==> src/rtl/int_arb.sv <==
// Interrupt arbiter: picks the highest-level eligible source above cpu_ipl and runs the req/ack handshake.
// Optional build macro INT_PREEMPT_EN: a strictly higher-level source may replace the winner while in REQ.
module int_arb #(
   parameter int unsigned          NUM_SRC    = 4,
   parameter logic [3*NUM_SRC-1:0] SRC_LEVELS = 12'b100_101_100_110,
   parameter int unsigned          WAIT_MAX   = 15
) (
   input  logic                   clk,
   input  logic                   reset,
   input  logic [NUM_SRC-1:0]     irq,
   input  logic [8*NUM_SRC-1:0]   vec,
   input  logic [2:0]             cpu_ipl,
   input  logic                   int_ack,
   output logic                   int_req,
   output logic [7:0]             int_vector,
   output logic [NUM_SRC-1:0]     ack_src,
   output logic                   stuck_err
);

   localparam int unsigned IW = (NUM_SRC > 1) ? $clog2(NUM_SRC) : 1;
   localparam int unsigned CW = $clog2(WAIT_MAX + 1);

   typedef enum logic [1:0] {S_IDLE, S_REQ, S_WAIT} state_t;

   state_t               state_q;
   logic [IW-1:0]        win_q;
   logic [CW-1:0]        cnt_q;
   logic [CW-1:0]        cnt_d;
   logic                 req_q;
   logic [7:0]           vec_q;
   logic [NUM_SRC-1:0]   ack_q;
   logic                 stuck_q;

   logic [IW-1:0]        best_idx;
   logic [2:0]           best_lvl;
   logic                 any_elig;
   logic [7:0]           best_vec;
   logic [2:0]           win_lvl;
   logic                 win_irq;

   // Strict '>' on best_lvl keeps the lowest index on equal levels.
   always_comb begin
      best_idx = '0;
      best_lvl = '0;
      any_elig = 1'b0;
      win_lvl  = '0;
      win_irq  = 1'b0;
      for (int unsigned i = 0; i < NUM_SRC; i++) begin
         if (irq[i] && (SRC_LEVELS[3*i +: 3] > cpu_ipl) && (SRC_LEVELS[3*i +: 3] > best_lvl)) begin
            best_idx = IW'(i);
            best_lvl = SRC_LEVELS[3*i +: 3];
            any_elig = 1'b1;
         end
         if (win_q == IW'(i)) begin
            win_lvl = SRC_LEVELS[3*i +: 3];
            win_irq = irq[i];
         end
      end
      best_vec = vec[8*best_idx +: 8];
      cnt_d    = cnt_q + CW'(1);
   end

   always_ff @(posedge clk or negedge reset) begin
      if (!reset) begin
         state_q <= S_IDLE;
         win_q   <= '0;
         cnt_q   <= '0;
         req_q   <= 1'b0;
         vec_q   <= '0;
         ack_q   <= '0;
         stuck_q <= 1'b0;
      end else begin
         ack_q <= '0;
         case (state_q)
            S_IDLE: begin
               if (any_elig) begin
                  win_q   <= best_idx;
                  vec_q   <= best_vec;
                  req_q   <= 1'b1;
                  state_q <= S_REQ;
               end
            end
            S_REQ: begin
               if (int_ack) begin
                  req_q   <= 1'b0;
                  ack_q   <= {{(NUM_SRC-1){1'b0}}, 1'b1} << win_q;
                  cnt_q   <= '0;
                  state_q <= S_WAIT;
               end
`ifdef INT_PREEMPT_EN
               else if (any_elig && (best_lvl > win_lvl)) begin
                  win_q <= best_idx;
                  vec_q <= best_vec;
               end
`endif
               else if (!win_irq || (win_lvl <= cpu_ipl)) begin
                  req_q   <= 1'b0;
                  state_q <= S_IDLE;
               end
            end
            S_WAIT: begin
               // Hold off re-arbitration until the acknowledged source drops irq.
               if (!win_irq) begin
                  state_q <= S_IDLE;
               end else if (cnt_d == CW'(WAIT_MAX)) begin
                  stuck_q <= 1'b1;
                  state_q <= S_IDLE;
               end else begin
                  cnt_q <= cnt_d;
               end
            end
            default: begin
               req_q   <= 1'b0;
               state_q <= S_IDLE;
            end
         endcase
      end
   end

   assign int_req    = req_q;
   assign int_vector = vec_q;
   assign ack_src    = ack_q;
   assign stuck_err  = stuck_q;

endmodule
==> config.mk <==
export PLATFORM = ihp-sg13g2
export DESIGN_NAME = int_arb
export DESIGN_NICKNAME = d
export VERILOG_FILES = /design/src/rtl/int_arb.sv
export SDC_FILE = /design/constraint.sdc
export NUM_CORES = 1
export LEC_CHECK = 0
export CAP_MARGIN = 0
export CORE_UTILIZATION = 55
export CTS_BUF_LIST = sg13g2_buf_2 sg13g2_buf_4 sg13g2_buf_8
export CTS_CLUSTER_SIZE = 4
export DETAILED_ROUTE_END_ITERATION = 10
export DONT_BUFFER_PORTS = 1
export PLACE_DENSITY = 0.75
export REMOVE_ABC_BUFFERS = 1
export SYNTH_ARGS = -nofsm -noshare
export SYNTH_HDL_FRONTEND = slang
export SYNTH_SLANG_ARGS = --single-unit
==> constraint.sdc <==
create_clock -name clk -period 1.5 [get_ports clk]
set_input_delay 0.375 -clock clk [delete_from_list [all_inputs] [get_ports clk]]
set_output_delay 0.375 -clock clk [all_outputs]
set_load 0.05 [all_outputs]
==> results.toml, run 1 <==
[critical_path]
cp_max_fo = 8
crit_path_end_kind = "flop"
worstSetupPathType = "input port to flop"
cp_top_family = "multiplexers"
cp.required_ps = 1580
path_cells = "nand2b_1, a21oi_1, o21ai_1, buf_2, mux4_1, mux2_1"
critPathBufInv = 1
r2r_slack_ps = 470
crit_slowest_cell = "mux4_1"
startpoint_type = "input port"
arrival_ps = 1210
slowest_delay_ps = 270

[cells_and_area]
final_common_cell = "dfrbpq_1"
area_growth_pct = 2.49
regArea_sq_mm = 0.00108
drive_gt1_share_pct = 11.3
nets = 148
final_cell_mix = "dfrbpq_1 (22), inv_1 (10), o21ai_1 (9), mux4_1 (9), mux2_1 (9)"
insertedDiodeCount = 0
num-fill-cells = 185
multi_input_area_sq_um = 958

[power]
seq_power_share_pct = 72.7
p_leak_uw = 0.108
clockPowerShare_pct = 9.8
power-per-cell-area_mw_per_mm2 = 883
vdd_drop_max_v = 0.00416
p_total_uw = 1910
p_sw_uw = 568
p_comb_share_pct = 17.5
power_switching_share_pct = 29.7
internal_power_uw = 1350

[status]
status = "completed"

[grt]
grtUsageTotal_pct = 5.75
grt_max_degree = 23
overflow = 0
grt_pass1_wl_um = 5540
antenna_found_initial = 0
grt_pass1_vias = 786

[min_path]
hp-class = "input port to asynchronous set/reset pin"

[logic_synthesis]
synth_mux_area_share_pct = 24.9
synthFlopType = "dfrbpq_1"
yosysUniqueCellTypes = 22
synth_xor_area_share_pct = 0.686
synth_compound_area_share_pct = 5.15
synth.cell_area_sq_mm = 0.00212
seq_area_frac_synth_pct = 50.9
synth_simple_gate_area_share_pct = 14.6
ys_ff_latch = 22
syn_inst = 98
synth_comb_area_leader = "multiplexers"
syn_area_per_cell_sq_um = 21.6
yosys_warnings = 1

[timing]
final_hold_viol_count = 0
max_freq_mhz = 883
fin_skew_ps = 6.31
tightest_slew_ps = 253
fin_crit_sh_pct = 75.5
drv_fanout = 0
relSlewSlack_pct = 89.9
timing.setup.tns_ps = 0
drv_slew = 0
setup_viol = 0
rsz0062_at_grt = "no"
post-route-min-period_ps = 1130

[clocking]
htreeDepth = 2
cts.sink_count = 22
hold_buffers = 0
cts_made_buffers = 5
clkTransAtPathRegs_ps = 60
clock_path_buffers = 2
cts_setup_buffers = 0
cts_tree = "done"
root_buffer = "buf_2"
clk_latency_ps = 190
cts_resized = 0

[routing]
drtIter0Drc = 39
via_count = 741
vias_per_cell = 6.99
first_pass_iters = 4
drc = 0
wl_um = 3750
drtAntennaViolNets = 0
routedWlPerCell_um = 35.4

[floorplanning]
row_count = 16
core-area_sq_mm = 0.00372
die-area_sq_mm = 0.00941
die_h_um = 97.0
taps = 0
dieWidth_um = 97.0
ioPinCount = 56
start_util_pct = 56.9

[place]
gp_congestion = 0.552
port_buffers = 0
place_hpwl_um = 3080

[flow_run]
cap_violations = 0
## final cells by class
class                      instances  area share [%]
sequential                        22            49.7
multi-input combinational         65            44.2
inverter                           9            2.34
clock buffer                       5            2.09
timing repair buffer               3            1.17
clock inverter                     2           0.502
## synth_stat cells, types with 3 or more instances
master,n,area [sq um]
and2_1,5,45.4
dfrbpq_1,22,1080
nor2_1,4,29.0
nand4_1,3,32.7
nand2_1,6,43.5
a21oi_1,3,27.2
nand3_1,4,36.3
mux4_1,9,343
mux2_1,9,163
o21ai_1,9,81.6
inv_1,8,43.5
nor3_1,3,27.2
## worst register-to-register path, stage delays in order (launching register included)
cell      delay [ps]
dfrbpq_1         250
mux4_1           260
and2_1           130
nand4_1          150
nand3_1           80
o21ai_1           40
## cells by family (layout without fill, tap and decap cells)
kind of cell | after synthesis | after routing
AO/OA/AOI/OAI | 12 | 12
XOR/XNOR | 1 | 1
buffers and inverters | 11 | 19
flip-flops | 22 | 22
multiplexers | 19 | 19
AND/OR/NAND/NOR | 33 | 33
## sequential cells by signal, indices dropped and copies added (netlist names)
signal	flops
state_q	2
win_q	2
stuck_err	1
int_vector	8
cnt_q	4
int_req	1
ack_src	4
## per-stage QoR
stage                     setup WS, ps  hold slack, ps  instances  util, %  instance area, sq um
after floorplan                   -225             271         96        -                  2090
after global placement             171             284         99     56.8                  2110
after detailed placement           157             286         99     56.8                  2110
after CTS                          371             266        106     58.3                  2170
after global routing               340             242        106     58.3                  2170
final                              368             273        106     58.3                  2170
## power groups by stage
stage,Clock (uW),Combinational [uW],Sequential (uW)
6_report,188,335,1390
5_1_grt,220,368,1410
4_1_cts,197,338,1400
3_5_place_dp,0,336,1410
3_3_place_gp,0,327,1410
2_1_floorplan,0,296,1370
## routing by layer
| metal | vias up | track usage, % | share of wire (%) | routed length, um |
|---|---|---|---|---|
| Metal2 | 336 | 15.7 | 59 | 2200 |
| Metal5 | - | 0 | 0 | 0 |
| Metal3 | 10 | 8.28 | 39 | 1470 |
| Metal1 | 395 | - | - | - |
| Metal4 | 0 | 0 | 2.1 | 79 |
## final timing paths
check,cells after the start,start,endpoint
setup / recovery,6,irq[1],int_vector[2]
max in group asynchronous,0,reset,int_vector[2]
hold reg to reg,1,cnt_q[3],cnt_q[3]
hold / removal,0,reset,cnt_q[0]
setup reg to reg,5,win_q[1],cnt_q[3]
min in group clk,1,cnt_q[3],cnt_q[3]
(Power assumes the default switching activity.)
==> run 2, diff against run 1 <==
--- a/config.mk
+++ b/config.mk
@@ -5,6 +5,7 @@
 export SDC_FILE = /design/constraint.sdc
 export NUM_CORES = 1
 export LEC_CHECK = 0
+export ABC_AREA = 1
 export CAP_MARGIN = 0
 export CORE_UTILIZATION = 55
 export CTS_BUF_LIST = sg13g2_buf_2 sg13g2_buf_4 sg13g2_buf_8
==> constraint.sdc (replaced) <==
create_clock -name clk -period 1.1 [get_ports clk]
set_input_delay 0.275 -clock clk [delete_from_list [all_inputs] [get_ports clk]]
set_output_delay 0.275 -clock clk [all_outputs]
set_load 0.05 [all_outputs]
==> run 2 against run 1 <==
Compared with the run above: count of clock-buffer cells in the layout is the same; clock power rose by 37%; global-route usage increased by 1.3 points; critical endpoint is now cnt_q[3].
==> results.toml, run 2 <==
[status]
status = "completed"

[grt]
use_metal3_pct = 10.6
antenna_found_initial = 0
grt_util_metal2_pct = 18.1
grt_pass1_vias = 1237
grt_util_metal4_pct = 0.378
grtUsageTotal_pct = 7.02
overflow = 0
grt_max_degree = 23
grt_pass1_wl_um = 7910
busiest_layer = "Metal2"

[clocking]
clock_path_buffers = 2
cts.sink_count = 22
hold_buffers = 0
root_buffer = "buf_2"
cts_tree = "done"
clkTransAtPathRegs_ps = 70
cts_setup_buffers = 0
clk_latency_ps = 200
cts_made_buffers = 5
htreeDepth = 2

[timing]
drv_fanout = 0
tightest_slew_ps = 246
drv_slew = 0
holdWs_ps = 163
post-route-min-period_ps = 987
max_freq_mhz = 1010
rsz0062_at_grt = "no"
fin_skew_ps = 15.0
setup_viol = 0
fin_crit_sh_pct = 89.7
relSlewSlack_pct = 90.2
final_hold_viol_count = 0
finalWorstSetupSlack_ps = 113

[flow_run]
cap_violations = 0

[power]
vdd_drop_max_v = 0.0129
p_total_uw = 2720
seq_power_share_pct = 70.3
power_switching_share_pct = 34.1
p_comb_share_pct = 20.2
power-per-cell-area_mw_per_mm2 = 1070
p_sw_uw = 929
internal_power_uw = 1800
p_leak_uw = 0.114
clockPowerShare_pct = 9.5

[floorplanning]
ioPinCount = 56
die-area_sq_mm = 0.0102
taps = 0
die_h_um = 101
row_count = 17
dieWidth_um = 101
core-area_sq_mm = 0.00423
start_util_pct = 56.9

[logic_synthesis]
seq_area_frac_synth_pct = 44.8
synth.most_common_cell = "nand2_1"
synthFlopType = "dfrbpq_1"
synth_top_cell_by_area = "dfrbpq_1"
yosysTopAreaCellShare_pct = 44.8
yosysUniqueCellTypes = 19
syn_inst = 182
ys_ff_latch = 22
syn_area_per_cell_sq_um = 13.2
yosys_warnings = 1
synth.area.top_cells = "dfrbpq_1 (45%), nand3_1 (18%), nand2_1 (17%)"
synth.cell_area_sq_mm = 0.00241
synth_common_cells = "nand2_1 (55), nand3_1 (48), dfrbpq_1 (22)"

[routing]
vias_per_cell = 6.09
drtIter0Drc = 97
via_count = 1205
wl_um = 4870
first_pass_iters = 4
drtAntennaViolNets = 0
routedWlPerCell_um = 24.6
drc = 0

[place]
dp.cells = 191
port_buffers = 0
post-place-ws_ps = 31.9
postPlaceCellArea_sq_mm = 0.00247
gp_congestion = 0.590
place_hpwl_um = 4020

[critical_path]
arrival_ps = 1070
crit_slowest_cell = "dfrbpq_2"
startpoint_type = "flop"
cp.required_ps = 1180
critPathBufInv = 2
worstSetupPathType = "flop to flop"
cp_top_family = "simple AND/OR/NAND/NOR gates"
critPathMostFrequentCell = "nand3_1"
slowest_delay_ps = 230
cp_max_fo = 7
path_cells = "inv_1, nand3_1, and2_1, a21oi_2, nand2_2, buf_1, nand3_1, nand2_1"
crit_path_end_kind = "flop"

[cells_and_area]
nets = 240
largest_reg_flops = 8
finalInstanceArea_sq_mm = 0.00255
final_common_cell = "nand2_1"
insertedDiodeCount = 0
multi_input_area_sq_mm = 0.00120
regArea_sq_mm = 0.00108
fin_cells = 198
num-fill-cells = 240
area_growth_pct = 5.81
final_cell_mix = "nand2_1 (53), nand3_1 (48), dfrbpq_1 (20)"
drive_gt1_share_pct = 12.6

[min_path]
hp-class = "input port to asynchronous set/reset pin"
run 2: timing repair:
| action | CTS | global route |
|---|---|---|
| resized for setup | 1 | 4 |
| pin swaps | 0 | 0 |
| gates cloned | 0 | 0 |
| endpoints found under the setup margin | 1 | 4 |
run 2: final timing paths:
kind | slack, ps | end | startpoint | cells past startpoint
hold reg to reg | 330 | cnt_q[0] | cnt_q[0] | 1
max in group asynchronous | 900 | ack_src[3] | reset | 0
min in group clk | 280 | int_vector[6] | vec[6] | 4
setup reg to reg | 110 | cnt_q[3] | win_q[1] | 8
hold / removal | 160 | state_q[0] | reset | 0
setup / recovery | 110 | cnt_q[3] | win_q[1] | 8
run 2: logic make-up after synthesis:
logic type             Yosys count  share of synthesized area [%]
buffers and inverters           19                           5.88
DFF                             22                           44.8
AOI/OAI and AO/OA               10                           4.22
and+or+nand+nor                131                           45.1
run 2: metal layers:
layer | vias up | wire [um]
Metal5 | - | 0
Metal4 | 0 | 171
Metal3 | 34 | 2120
Metal2 | 517 | 2580
Metal1 | 654 | -
run 2: cell type report:
class	count	share of cell area (%)
Clock buffer	5	1.78
Clock inverter	2	0.428
Inverter	14	3.21
Multi-Input combinational cell	141	47.1
Sequential cell	22	42.5
Timing Repair Buffer	14	4.99
run 2: power groups by stage:
stage               clock network (uW)  registers [uW]  logic, uW
CTS                                267            1920        538
floorplan                            0            1880        398
global placement                     0            1930        518
detailed placement                   0            1940        533
finish                             258            1920        551
global route                       295            1950        633
run 2: through the flow:
stage	util, %	setup TNS, ps
finish	60.2	0
global placement	58.5	0
floorplan	-	-1050
CTS	59.9	0
global route	60.2	0
detailed placement	58.5	0
